[config.mk]
export PLATFORM = ihp-sg13g2
export DESIGN_NAME = pic_host_bus_master
export DESIGN_NICKNAME = d
export VERILOG_FILES = /design/src/rtl/pic_host_bus_master.sv
export SDC_FILE = /design/constraint.sdc
export NUM_CORES = 1
export LEC_CHECK = 0
export ABC_AREA = 1
export BUFFER_PORTS_ARGS = -buffer_cell sg13g2_buf_1
export CORE_MARGIN = 22
export CORE_UTILIZATION = 40
export DETAILED_ROUTE_END_ITERATION = 10
export HOLD_SLACK_MARGIN = 0.05
export MAX_ROUTING_LAYER = Metal4
export SLEW_MARGIN = 40
export SYNTH_ARGS = -nofsm -noshare
export SYNTH_HDL_FRONTEND = slang
export SYNTH_SLANG_ARGS = --single-unit
[constraint.sdc]
create_clock -name clk -period 2.77 [get_ports clk]
set_input_delay 0.1385 -clock clk [delete_from_list [all_inputs] [get_ports clk]]
set_output_delay 0.1385 -clock clk [all_outputs]
set_load 0.005 [all_outputs]
[src/rtl/pic_host_bus_master.sv]
// pic_host_bus_master
//   CPU-side bus master for an 8259A PIC. Runs the ICW1..ICW4 init sequence,
//   issues OCW writes / status reads from a valid/ready command port, and
//   answers INT with the two-pulse INTA sequence, capturing the vector byte.
// Ports
//   clk, reset                 clock, synchronous active-high reset
//   init_start, icw1..icw4     start init (IDLE only) and the init words
//   init_done                  init sequence complete
//   cmd_valid/ready, cmd_read, cmd_a0, cmd_data   command port
//   rd_data, rd_valid          status read result
//   int_en, pic_int            INT servicing enable, INT from the PIC
//   vector, vector_valid       captured interrupt vector
//   CS_n, WR_n, RD_n, INTA_n, A0, data_out, data_oe, data_in   PIC pins
module pic_host_bus_master #(
  parameter int unsigned PULSE_CYCLES = 2,
  parameter int unsigned GAP_CYCLES   = 2
) (
  input  logic       clk,
  input  logic       reset,
  input  logic       init_start,
  input  logic [7:0] icw1,
  input  logic [7:0] icw2,
  input  logic [7:0] icw3,
  input  logic [7:0] icw4,
  output logic       init_done,
  input  logic       cmd_valid,
  input  logic       cmd_read,
  input  logic       cmd_a0,
  input  logic [7:0] cmd_data,
  output logic       cmd_ready,
  output logic [7:0] rd_data,
  output logic       rd_valid,
  input  logic       int_en,
  output logic [7:0] vector,
  output logic       vector_valid,
  input  logic       pic_int,
  output logic       CS_n,
  output logic       WR_n,
  output logic       RD_n,
  output logic       INTA_n,
  output logic       A0,
  output logic [7:0] data_out,
  output logic       data_oe,
  input  logic [7:0] data_in
);

  localparam int unsigned MAXC = (PULSE_CYCLES > GAP_CYCLES) ? PULSE_CYCLES : GAP_CYCLES;
  localparam int unsigned CW   = (MAXC < 2) ? 1 : $clog2(MAXC);

  typedef enum logic [2:0] {
    S_IDLE, S_SETUP, S_STROBE, S_HOLD, S_INTA1, S_GAP, S_INTA2, S_RECOVER
  } state_t;

  typedef enum logic [2:0] {
    SEL_NONE, SEL_INIT, SEL_INTA, SEL_ICW, SEL_CMD
  } sel_t;

  state_t         state, state_d;
  sel_t           sel;
  logic [CW-1:0]  cnt, cnt_d;
  logic           last_pulse, last_gap;
  logic           inta_req;

  logic [7:0]     icw2_r, icw3_r, icw4_r;
  logic           sngl_r, ic4_r;
  logic [2:0]     pend_icw;   // next ICW number to write, 0 = none pending
  logic           cur_init;   // bus cycle in flight belongs to the init sequence
  logic           cur_read;
  logic           cur_a0;
  logic [7:0]     cur_data;
  logic           bus;

  // ICW following ICW n, given the SNGL and IC4 bits of ICW1.
  function automatic logic [2:0] next_icw(input logic [2:0] n, input logic sngl,
                                          input logic ic4);
    logic [2:0] r;
    r = 3'd0;
    case (n)
      3'd1:    r = 3'd2;
      3'd2:    r = !sngl ? 3'd3 : (ic4 ? 3'd4 : 3'd0);
      3'd3:    r = ic4 ? 3'd4 : 3'd0;
      default: r = 3'd0;
    endcase
    return r;
  endfunction

  function automatic logic [7:0] icw_word(input logic [2:0] n, input logic [7:0] w2,
                                          input logic [7:0] w3, input logic [7:0] w4);
    logic [7:0] r;
    r = '0;
    case (n)
      3'd2:    r = w2;
      3'd3:    r = w3;
      3'd4:    r = w4;
      default: r = '0;
    endcase
    return r;
  endfunction

  assign last_pulse = (cnt == CW'(PULSE_CYCLES - 1));
  assign last_gap   = (cnt == CW'(GAP_CYCLES - 1));
  assign inta_req   = pic_int & int_en & init_done;
  assign cmd_ready  = (state == S_IDLE) & init_done & ~inta_req & ~init_start &
                      (pend_icw == 3'd0);

  always_comb begin
    state_d = state;
    cnt_d   = cnt + CW'(1);
    sel     = SEL_NONE;
    case (state)
      S_IDLE: begin
        cnt_d = '0;
        if (init_start) begin
          sel = SEL_INIT; state_d = S_SETUP;
        end else if (inta_req) begin
          sel = SEL_INTA; state_d = S_INTA1;
        end else if (pend_icw != 3'd0) begin
          sel = SEL_ICW; state_d = S_SETUP;
        end else if (cmd_valid && cmd_ready) begin
          sel = SEL_CMD; state_d = S_SETUP;
        end
      end
      S_SETUP: begin
        cnt_d = '0; state_d = S_STROBE;
      end
      S_STROBE: if (last_pulse) begin cnt_d = '0; state_d = S_HOLD; end
      S_HOLD: begin
        cnt_d = '0; state_d = S_IDLE;
      end
      S_INTA1:   if (last_pulse) begin cnt_d = '0; state_d = S_GAP; end
      S_GAP:     if (last_gap)   begin cnt_d = '0; state_d = S_INTA2; end
      S_INTA2:   if (last_pulse) begin cnt_d = '0; state_d = S_RECOVER; end
      S_RECOVER: if (last_gap)   begin cnt_d = '0; state_d = S_IDLE; end
      default: begin
        cnt_d = '0; state_d = S_IDLE;
      end
    endcase
  end

  always_ff @(posedge clk) begin
    if (reset) begin
      state        <= S_IDLE;
      cnt          <= '0;
      icw2_r       <= '0;
      icw3_r       <= '0;
      icw4_r       <= '0;
      sngl_r       <= 1'b0;
      ic4_r        <= 1'b0;
      pend_icw     <= 3'd0;
      cur_init     <= 1'b0;
      cur_read     <= 1'b0;
      cur_a0       <= 1'b0;
      cur_data     <= '0;
      init_done    <= 1'b0;
      rd_data      <= '0;
      rd_valid     <= 1'b0;
      vector       <= '0;
      vector_valid <= 1'b0;
    end else begin
      state        <= state_d;
      cnt          <= cnt_d;
      rd_valid     <= 1'b0;
      vector_valid <= 1'b0;
      case (sel)
        SEL_INIT: begin
          // ICW1 goes out straight away from the port; later words from the copies.
          icw2_r    <= icw2;
          icw3_r    <= icw3;
          icw4_r    <= icw4;
          sngl_r    <= icw1[1];
          ic4_r     <= icw1[0];
          init_done <= 1'b0;
          pend_icw  <= 3'd2;
          cur_init  <= 1'b1;
          cur_read  <= 1'b0;
          cur_a0    <= 1'b0;
          cur_data  <= icw1;
        end
        SEL_ICW: begin
          pend_icw  <= next_icw(pend_icw, sngl_r, ic4_r);
          cur_init  <= 1'b1;
          cur_read  <= 1'b0;
          cur_a0    <= 1'b1;
          cur_data  <= icw_word(pend_icw, icw2_r, icw3_r, icw4_r);
        end
        SEL_CMD: begin
          cur_init  <= 1'b0;
          cur_read  <= cmd_read;
          cur_a0    <= cmd_a0;
          cur_data  <= cmd_read ? 8'h00 : cmd_data;
        end
        default: ;
      endcase
      if (state == S_STROBE && last_pulse && cur_read) begin
        rd_data  <= data_in;
        rd_valid <= 1'b1;
      end
      if (state == S_HOLD && cur_init && pend_icw == 3'd0)
        init_done <= 1'b1;
      if (state == S_INTA2 && last_pulse) begin
        vector       <= data_in;
        vector_valid <= 1'b1;
      end
    end
  end

  assign bus      = (state == S_SETUP) | (state == S_STROBE) | (state == S_HOLD);
  assign CS_n     = ~bus;
  assign WR_n     = ~((state == S_STROBE) & ~cur_read);
  assign RD_n     = ~((state == S_STROBE) & cur_read);
  assign INTA_n   = ~((state == S_INTA1) | (state == S_INTA2));
  assign A0       = bus & cur_a0;
  assign data_oe  = bus & ~cur_read;
  assign data_out = data_oe ? cur_data : 8'h00;

endmodule
==> flow_metrics.tcl, run 1 <==
set metrics [dict create \
    power.leakage_nw 450.5 \
    dpl-instance-area_um2 7091 \
    hold_viol 0 \
    crit_type "flip-flop to flip-flop" \
    p_int_mw 2.182 \
    synth.ff_latch_count 63 \
    io_pins 90 \
    initial_core_util 0.4066 \
    fp.coreArea_um2 14750 \
    numClockSinks 63 \
    layout.nets 689 \
    avgSynthCellArea_um2 14.21 \
    cp-start-kind "flip-flop" \
    hold_slack_ns 0.07377 \
    crit_required_ns 2.97 \
    hpwlAfterDp_mm 10.20 \
    grt_pass1_wl_mm 20.68 \
    rows 32 \
    drv_fanout 1 \
    cap_violations 0 \
    grt_max_degree 17 \
    cts_resized 0 \
    tns_ns 0 \
    p_clk_frac 0.239 \
    clk_pin_slew_worst_paths_ns 0.03 \
    cp_max_fo 8 \
    syn_to_final_growth_pct 34.67 \
    ys_seq_area_frac 0.5147 \
    drive_gt1_frac 0.04114 \
    run_status "complete, but fails checks" \
    first_global_vias 3422 \
    die_y_um 166.4 \
    dp_cells 578 \
    final_cell_mix "buf_1, dfrbpq_1, tiehi" \
    insertion_delay_ns 0.33 \
    synth.area.top_cells "dfrbpq_1, a21oi_1, o21ai_1" \
    violations "fanout limit" \
    layout_commonest_cell "buf_1" \
    wl_per_cell_um 20.49 \
    grt-ovfl-total 0 \
    slew_headroom 0.8618 \
    place_congestion 0.6881 \
    antenna_cells 0 \
    drt_iter0_markers 130 \
    cts-root-buf "buf_4" \
    combPwrFrac 0.221 \
    drc 0 \
    grt_antenna_before_repair 0 \
    period_minus_slack_ns 1.613 \
    stdcell_count 632 \
    ctsLongestPathBuffers 2 \
    tightest_slew_ns 0.3466 \
    synth_cell_types 23 \
    fin_area_um2 8076 \
    synth.largest_area_cell "dfrbpq_1" \
    slew_violations 0 \
    cts_tree "done" \
    yosys_warnings 1 \
    cp.arrival_ns 1.82 \
    swShare 0.2354 \
    fin_crit_sh 0.5824 \
    h-tree-depth 4 \
    netlist.area_leader.share 0.5147 \
    seqPwrFrac 0.540 \
    cts_made_buffers 17 \
    grt_setup_unrepaired "false" \
    avgViaCountPerCell 5.041 \
    wirelength_mm 12.95 \
    power.density_nw_per_um2 353.5 \
    worst_setup_path_end_kind "flip-flop" \
    synth_area_um2 5997 \
    total_power_mw 2.855 \
    grt_use_total 0.09052 \
    first_pass_iters 4 \
    final_antenna_net_count 0 \
    vias 3186 \
    ir_drop_mv 5.111 \
    dieArea_um2 27700 \
    finClkSkew_ns 0.004059 \
    nWellTaps 0 \
    setup_violations 0 \
    clock.fmax_ghz 0.6198 \
    io_buffers 89 \
    synthCells 422 \
    dieWidth_um 166.4 \
    power.net_switching_mw 0.6721 \
    hp-class "primary input to flip-flop" \
]
==> power groups by stage <==
stage	Clock (mW)	Sequential, mW	Combinational [mW]
2_1_floorplan	0	1.54	0.453
3_3_place_gp	0	1.55	0.587
3_5_place_dp	0	1.56	0.603
4_1_cts	0.706	1.54	0.636
5_1_grt	0.734	1.56	0.713
6_report	0.682	1.54	0.631
==> cell type report <==
cell class | count | area, µm²
fill | 882 | 6672
sequential | 63 | 3086
multi-input combinational | 275 | 2368
timing repair buffer | 152 | 1430
tie | 63 | 457.2
clock buffer | 17 | 391.9
inverter | 61 | 337.5
clock inverter | 1 | 5.443
==> worst paths after layout <==
check                                  end                    from  cells after the start  slack (ns)
hold / removal    cur_data[7]$_SDFFE_PP0P_                 icw1[7]                      5        0.07
hold reg to reg     vector[4]$_SDFFE_PP0P_  vector[4]$_SDFFE_PP0P_                      2        0.29
setup / recovery    icw3_r[3]$_SDFFE_PP0P_   state[2]$_SDFFE_PP0P_                      8        1.16
setup reg to reg    icw3_r[3]$_SDFFE_PP0P_   state[2]$_SDFFE_PP0P_                      8        1.16
==> registers in the layout (all words and copies together), names as in the netlist <==
signal        cells
cnt               1
cur_a0            1
cur_data          8
cur_init          1
cur_read          1
ic4_r             1
icw2_r            8
icw3_r            8
icw4_r            8
init_done         1
pend_icw          3
rd_data           8
rd_valid          1
sngl_r            1
state             3
vector            8
vector_valid      1
==> routing by layer <==
metal | wire [µm] | up-vias | global-route usage | part of all wire
Metal1 | - | 1771 | - | -
Metal2 | 7072 | 1374 | 0.1619 | 0.55
Metal3 | 5692 | 41 | 0.1051 | 0.44
Metal4 | 186 | 0 | 0 | 0.014
Metal5 | 0 | - | - | 0
==> logic make-up after synthesis <==
logic type | synth area share
other cells | 0.001210
compound gates | 0.1676
flops | 0.5147
buf+inv | 0.08926
simple gates | 0.2272
==> cells in the mapped netlist <==
master,n
dfrbpq_1,63
inv_1,60
a21oi_1,57
nor2_1,55
nand2_1,47
o21ai_1,47
nor2b_1,26
buf_1,13
nand3_1,13
nand4_1,10
buf_2,5
nor3_1,5
buf_4,4
a22oi_1,3
nor2_2,3
nand2_2,2
nand2b_1,2
nor3_2,2
a21oi_2,1
a221oi_1,1
inv_4,1
or2_1,1
tiehi,1
==> critical path, stage by stage (launching register included) <==
cell and delay (ns):
dfrbpq_1 0.22, inv_1 0.10, nand2_1 0.08, nor2_1 0.29, buf_1 0.23, buf_1 0.20
buf_1 0.20, o21ai_1 0.10, a21oi_1 0.07
==> stage by stage <==
stage                       util  setup slack (ns)
after floorplan                -             1.711
after global placement    0.4808             1.254
after global routing      0.5476            0.9580
final                     0.5476             1.157
after CTS                 0.5476             1.147
after detailed placement  0.4808             1.166
==> repair_timing <==
action,CTS,global route
hold endpoints to repair,43,0
hold buffers,36,0
setup buffers,0,0
endpoints found under the setup margin,0,0
(Power assumes the default switching activity.)
==> run 2: changes to the inputs <==
--- a/config.mk
+++ b/config.mk
@@ -5,7 +5,7 @@
 export SDC_FILE = /design/constraint.sdc
 export NUM_CORES = 1
 export LEC_CHECK = 0
-export ABC_AREA = 1
+export ABC_AREA = 0
 export BUFFER_PORTS_ARGS = -buffer_cell sg13g2_buf_1
 export CORE_MARGIN = 22
 export CORE_UTILIZATION = 40
==> constraint.sdc (replaced) <==
create_clock -name clk -period 1.53 [get_ports clk]
set_input_delay 0.0765 -clock clk [delete_from_list [all_inputs] [get_ports clk]]
set_output_delay 0.0765 -clock clk [all_outputs]
set_load 0.005 [all_outputs]
==> run 2 against run 1 <==
The run still ends with fanout limit unresolved. Via count fell by 4.5%. Final cell count down 7.6%. Clock power grew 82%. Fmax grew 18%. Clock skew barely moved. Power rose by 77%. Utilization is 2.8 points higher. Register-to-register slack lost 1.0 ns. Sequential power is 75% higher. Synthesized cell count fell by 14%. Synthesized area decreased by 3.8%. Largest cell class unchanged.
==> flow_metrics.tcl, run 2 <==
set metrics [dict create \
    r2r_slack_ns 0.16 \
    finClkSkew_ns 0.003579 \
    layout.nets 641 \
    p_int_mw 3.886 \
    grt_antenna_before_repair 0 \
    hp-class "primary input to flip-flop" \
    yosys.area_share.simple 0.2363 \
    initial_core_util 0.4117 \
    synth.ff_latch_count 63 \
    synthMuxAreaShare 0.03147 \
    synth_commonest_cells "nand2_1, dfrbpq_1, a21oi_1" \
    synth_comb_area_leader "simple AND/OR/NAND/NOR gates" \
    clock.fmax_ghz 0.7288 \
    final_cell_mix "buf_1, nand2_1, dfrbpq_1, tiehi, a21oi_1" \
    drt_iter0_markers 105 \
    first_pass_iters 4 \
    synth_xor_xnor_area_share 0 \
    synth.largest_area_cell "dfrbpq_1" \
    ys_seq_area_frac 0.5353 \
    insertion_delay_ns 0.33 \
    crit_required_ns 1.72 \
    final_util 0.5760 \
    crit_type "flip-flop to flip-flop" \
    synth_compound_area_frac 0.1503 \
    tns_ns 0 \
    antenna_cells 0 \
    die_y_um 164.1 \
    ctsLongestPathBuffers 2 \
    dieWidth_um 164.1 \
    fin_crit_sh 0.8968 \
    cts_tree "done" \
    grt-ovfl-total 0 \
    rows 31 \
    grt_pass1_wl_mm 20.28 \
    avgViaCountPerCell 5.212 \
    wl_per_cell_um 22.19 \
    synthCells 361 \
    drv_fanout 1 \
    seqPwrFrac 0.531 \
    place_congestion 0.6224 \
    crit_end "cur_a0$_SDFFE_PP0P_" \
    first_global_vias 3230 \
    tightest_slew_ns 0.3292 \
    clk_pin_slew_worst_paths_ns 0.03 \
    combPwrFrac 0.224 \
    yosys_warnings 1 \
    avgSynthCellArea_um2 15.97 \
    io_buffers 89 \
    power.net_switching_mw 1.181 \
    period_minus_slack_ns 1.372 \
    r2r_cells 5 \
    startpoint "state[0]$_SDFFE_PP0P_" \
    hpwlAfterDp_mm 9.985 \
    slew_violations 0 \
    synth_area_um2 5766 \
    ys.flop_type "dfrbpq_1" \
    drc 0 \
    hold_viol 0 \
    power.leakage_nw 415.9 \
    cp_max_fo 7 \
    synth_cell_types 29 \
    fp.coreArea_um2 14010 \
    cp.arrival_ns 1.56 \
    r2r-start "state[0]$_SDFFE_PP0P_" \
    swShare 0.2331 \
    nWellTaps 0 \
    cap_violations 0 \
    run_status "complete, but fails checks" \
    grt_max_degree 17 \
    power.density_nw_per_um2 628.2 \
    vias 3044 \
    layout_commonest_cell "buf_1" \
    r2r_end "cur_a0$_SDFFE_PP0P_" \
    p_clk_frac 0.245 \
    cts_made_buffers 17 \
    cts-root-buf "buf_4" \
    syn_to_final_growth_pct 39.90 \
    slew_headroom 0.8687 \
    cp-start-kind "flip-flop" \
    yosysMostFrequentCell "nand2_1" \
    wirelength_mm 12.96 \
    violations "fanout limit" \
    netlist.area_leader.share 0.5353 \
    synth.area.top_cells "dfrbpq_1, nand2_1, a21oi_1" \
    dieArea_um2 26920 \
    final_antenna_net_count 0 \
    setup_violations 0 \
    grt_use_total 0.09429 \
    h-tree-depth 4 \
    numClockSinks 63 \
    io_pins 90 \
    ir_drop_mv 8.264 \
    worst_setup_path_end_kind "flip-flop" \
    grt_setup_unrepaired "false" \
    drive_gt1_frac 0.04281 \
]
[run 2: cell count changes in the layout (fill, tap and decap cells not counted), sizes merged, moves of 9 or more]
cell	previous run	this run
mux2	0	10
a221oi	1	10
dlygate4sd3	36	48
inv	62	15
nor2	58	15
o21ai	47	7
nand2	49	92
nand2b	2	19
a22oi	3	16
nand4	10	1
nor2b	26	7
[run 2: repair_timing]
action	CTS	global route
endpoints found under the hold margin	52	0
gates resized for setup	0	0
hold buffers	48	0
setup buffers	0	0
[run 2: how the worst min path moves through the flow]
stage | start | to | slack [ns] | depth (start not counted)
floorplan | icw1[0] | ic4_r$_SDFFE_PP0P_ | 0.18 | 2
CTS | icw1[4] | cur_data[4]$_SDFFE_PP0P_ | 0.06 | 4
detailed placement | icw3[7] | icw3_r[7]$_SDFFE_PP0P_ | 0.24 | 3
global placement | icw4[2] | icw4_r[2]$_SDFFE_PP0P_ | 0.24 | 3
finish | icw1[5] | cur_data[5]$_SDFFE_PP0P_ | 0.07 | 4
global route | icw1[4] | cur_data[4]$_SDFFE_PP0P_ | 0.07 | 4
[run 2: critical path, stage by stage, from the launching register on]
cell	delay, ns
dfrbpq_1	0.23
nor3_2	0.18
and4_1	0.22
nand3_1	0.09
dlygate4sd3_1	0.40
a221oi_1	0.12
[run 2: area by class of cell]
| type | count | area [µm²] |
|---|---|---|
| sequential | 63 | 3086 |
| inverter | 14 | 76.20 |
| multi-input combinational | 261 | 2411 |
| clock buffer | 17 | 391.9 |
| tie | 63 | 457.2 |
| fill | 765 | 5939 |
| timing repair buffer | 165 | 1638 |
| clock inverter | 1 | 5.443 |
[run 2: metrics by stage]
| stage | hold WS, ns | setup WS, ns | power [mW] | cells | cell area [µm²] |
|---|---|---|---|---|---|
| after CTS | 0.05747 | 0.1647 | 5.111 | 584 | 8067 |
| after detailed placement | 0.2446 | 0.2259 | 3.779 | 518 | 6886 |
| after global routing | 0.06549 | 0.09842 | 5.319 | 584 | 8067 |
| after floorplan | 0.1823 | 0.4515 | 3.430 | 423 | 6216 |
| final | 0.06736 | 0.1579 | 5.068 | 584 | 8067 |
| after global placement | 0.2439 | 0.2745 | 3.755 | 518 | 6886 |
[run 2: cells by family after synthesis]
family	after synthesis
other	1
DFF	63
buffers and inverters	36
muxes	10
AOI/OAI and AO/OA	85
and+or+nand+nor	166
[run 2: power groups by stage]
stage	clock network, mW	registers, mW	logic [mW]
final	1.24	2.69	1.13
after global routing	1.34	2.71	1.27
after CTS	1.28	2.69	1.14
after detailed placement	0	2.71	1.07
after global placement	0	2.71	1.05
after floorplan	0	2.70	0.733
[run 2: per-layer routing]
layer   global-route usage  wire length, µm  up-vias
Metal1                   -                -     1653
Metal2              0.1782             7208     1337
Metal4            0.001720              328        0
Metal5                   -                0        -
Metal3              0.1009             5422       54
==> run 3: changes to the inputs <==
--- a/config.mk
+++ b/config.mk
@@ -10,6 +10,7 @@
 export CORE_MARGIN = 22
 export CORE_UTILIZATION = 40
 export DETAILED_ROUTE_END_ITERATION = 10
+export GPL_TIMING_DRIVEN = 0
 export HOLD_SLACK_MARGIN = 0.05
 export MAX_ROUTING_LAYER = Metal4
 export SLEW_MARGIN = 40
==> constraint.sdc (replaced) <==
create_clock -name clk -period 1.4 [get_ports clk]
set_input_delay 0.07 -clock clk [delete_from_list [all_inputs] [get_ports clk]]
set_output_delay 0.07 -clock clk [all_outputs]
set_load 0.005 [all_outputs]
==> run 3 against run 2 <==
The flow still finishes with violations (fanout limit). Clock power increased by 9.7%. Critical path type unchanged. Setup slack got worse by 0.092 ns. Worst hold slack worse by 0.0064 ns. First-iteration DRC count is 75% higher. Count of clock-buffer cells in the layout unchanged. Fmax is 2.9% higher. Sequential share of layout area is 0.78 points lower.
==> flow_metrics.tcl, run 3 (synthesis results as in run 2) <==
set metrics [dict create \
    wl_metal3_mm 5.628 \
    grt_max_degree 17 \
    crit_required_ns 1.58 \
    power.leakage_nw 400.9 \
    ir_drop_mv 9.139 \
    route.layer.metal2.wl_mm 7.952 \
    crit_path_cell_trace "buf_2, nor3_2, buf_2, and4_2, and2_1, buf_8, a22oi_1, a221oi_1" \
    hold_slack_ns 0.06093 \
    numClockSinks 63 \
    ctsLongestPathBuffers 2 \
    drc 0 \
    layout.nets 659 \
    clk_pin_slew_worst_paths_ns 0.03 \
    cts-root-buf "buf_4" \
    avgViaCountPerCell 5.228 \
    wirelength_mm 13.82 \
    cp-start-kind "flip-flop" \
    setup_violations 0 \
    path_buf_inv 3 \
    hpwlAfterDp_mm 10.70 \
    place_congestion 0.6228 \
    period_minus_slack_ns 1.334 \
    tightest_slew_ns 0.3801 \
    nWellTaps 0 \
    syn_to_final_growth_pct 42.79 \
    run_status "complete, but fails checks" \
    io_pins 90 \
    violations "fanout limit" \
    dieArea_um2 26920 \
    first_global_vias 3286 \
    crit_top_cell "buf_2" \
    tns_ns 0 \
    hold_viol 0 \
    insertion_delay_ns 0.33 \
    cts_tree "done" \
    fp.coreArea_um2 14010 \
    drive_gt1_frac 0.05814 \
    vias 3147 \
    dpl-instance-area_um2 7022 \
    dr_wl_metal4_um 237 \
    fin_area_um2 8234 \
    slowest_delay_ns 0.19 \
    finClkSkew_ns 0.002486 \
    dieWidth_um 164.1 \
    wl_per_cell_um 22.95 \
    first_pass_iters 5 \
    slew_headroom 0.8484 \
    drv_fanout 1 \
    rows 31 \
    io_buffers 88 \
    antenna_cells 0 \
    grt_antenna_before_repair 0 \
    crit_slowest_cell "and4_2" \
    fin_crit_sh 0.9526 \
    final_antenna_net_count 0 \
    final_cell_mix "buf_1, nand2_1, dfrbpq_1, tiehi, a21oi_1" \
    h-tree-depth 4 \
    initial_core_util 0.4117 \
    dp_cells 534 \
    crit_type "flip-flop to flip-flop" \
    crit_family "simple AND/OR/NAND/NOR gates" \
    slew_violations 0 \
    stdcell_count 602 \
    die_y_um 164.1 \
    top_layer "Metal4" \
    worst_setup_path_end_kind "flip-flop" \
    clock.fmax_ghz 0.7499 \
    grt_pass1_wl_mm 21.11 \
    cp_max_fo 8 \
    grt_setup_unrepaired "true" \
    total_power_mw 5.654 \
    cts_made_buffers 17 \
    power.density_nw_per_um2 686.7 \
    hp-class "primary input to flip-flop" \
    grt_use_total 0.09917 \
    grt-ovfl-total 0 \
    cp.arrival_ns 1.51 \
    layout_commonest_cell "buf_1" \
    drt_iter0_markers 184 \
    cap_violations 0 \
]
-- run 3: cell count changes in the layout (fill, tap and decap cells not counted), sizes merged --
cell	previous run	this run
buf	134	152
-- run 3: worst min-delay path, stage by stage --
cell and delay [ns]:
buf_1 0.08, nand2_1 0.09, nand2_1 0.06, a21oi_1 0.06
-- run 3: final timing paths --
check	cells after the start	from	slack, ns	end
setup reg to reg	8	state[1]$_SDFFE_PP0P_	0.07	cur_data[6]$_SDFFE_PP0P_
hold / removal	4	init_start	0.06	ic4_r$_SDFFE_PP0P_
hold reg to reg	2	vector[3]$_SDFFE_PP0P_	0.30	vector[3]$_SDFFE_PP0P_
setup / recovery	8	state[1]$_SDFFE_PP0P_	0.07	cur_data[6]$_SDFFE_PP0P_
-- run 3: repair_timing --
item | 4_1_cts | 5_1_grt
setup buffers | 2 | 0
hold endpoints to repair | 52 | 0
setup endpoints to repair | 22 | 35
pin swaps | 1 | 2
hold buffers | 48 | 0
resized for setup | 3 | 6
cloned | 0 | 0
-- run 3: report_power, final --
part           switching [mW]  internal, mW
logic                   0.754         0.600
clock network           0.496         0.861
registers              0.0948          2.85
-- run 3: cell type report --
class / instances / area [µm²]
tie cells: 63 / 457.2
flip-flops and latches: 63 / 3086
clock inverters: 1 / 5.443
plain buffers: 22 / 185.1
fillers: 795 / 5772
clock buffers: 17 / 391.9
inverters: 14 / 76.20
multi-input cells: 261 / 2413
repair buffers: 161 / 1618
-- run 3: stage by stage --
| step | util | worst slack, ns |
|---|---|---|
| 4_1_cts | 0.5871 | 0.01281 |
| 3_3_place_gp | 0.4894 | 0.07576 |
| 3_5_place_dp | 0.5014 | -0.1930 |
| 5_1_grt | 0.5879 | -0.003697 |
| 2_1_floorplan | - | 0.3215 |
| 6_report | 0.5879 | 0.06642 |
-- run 3: layer usage --
layer   track usage  up-vias
Metal4            0        0
Metal2       0.1959     1390
Metal5            -        -
Metal1            -     1701
Metal3       0.1010       56
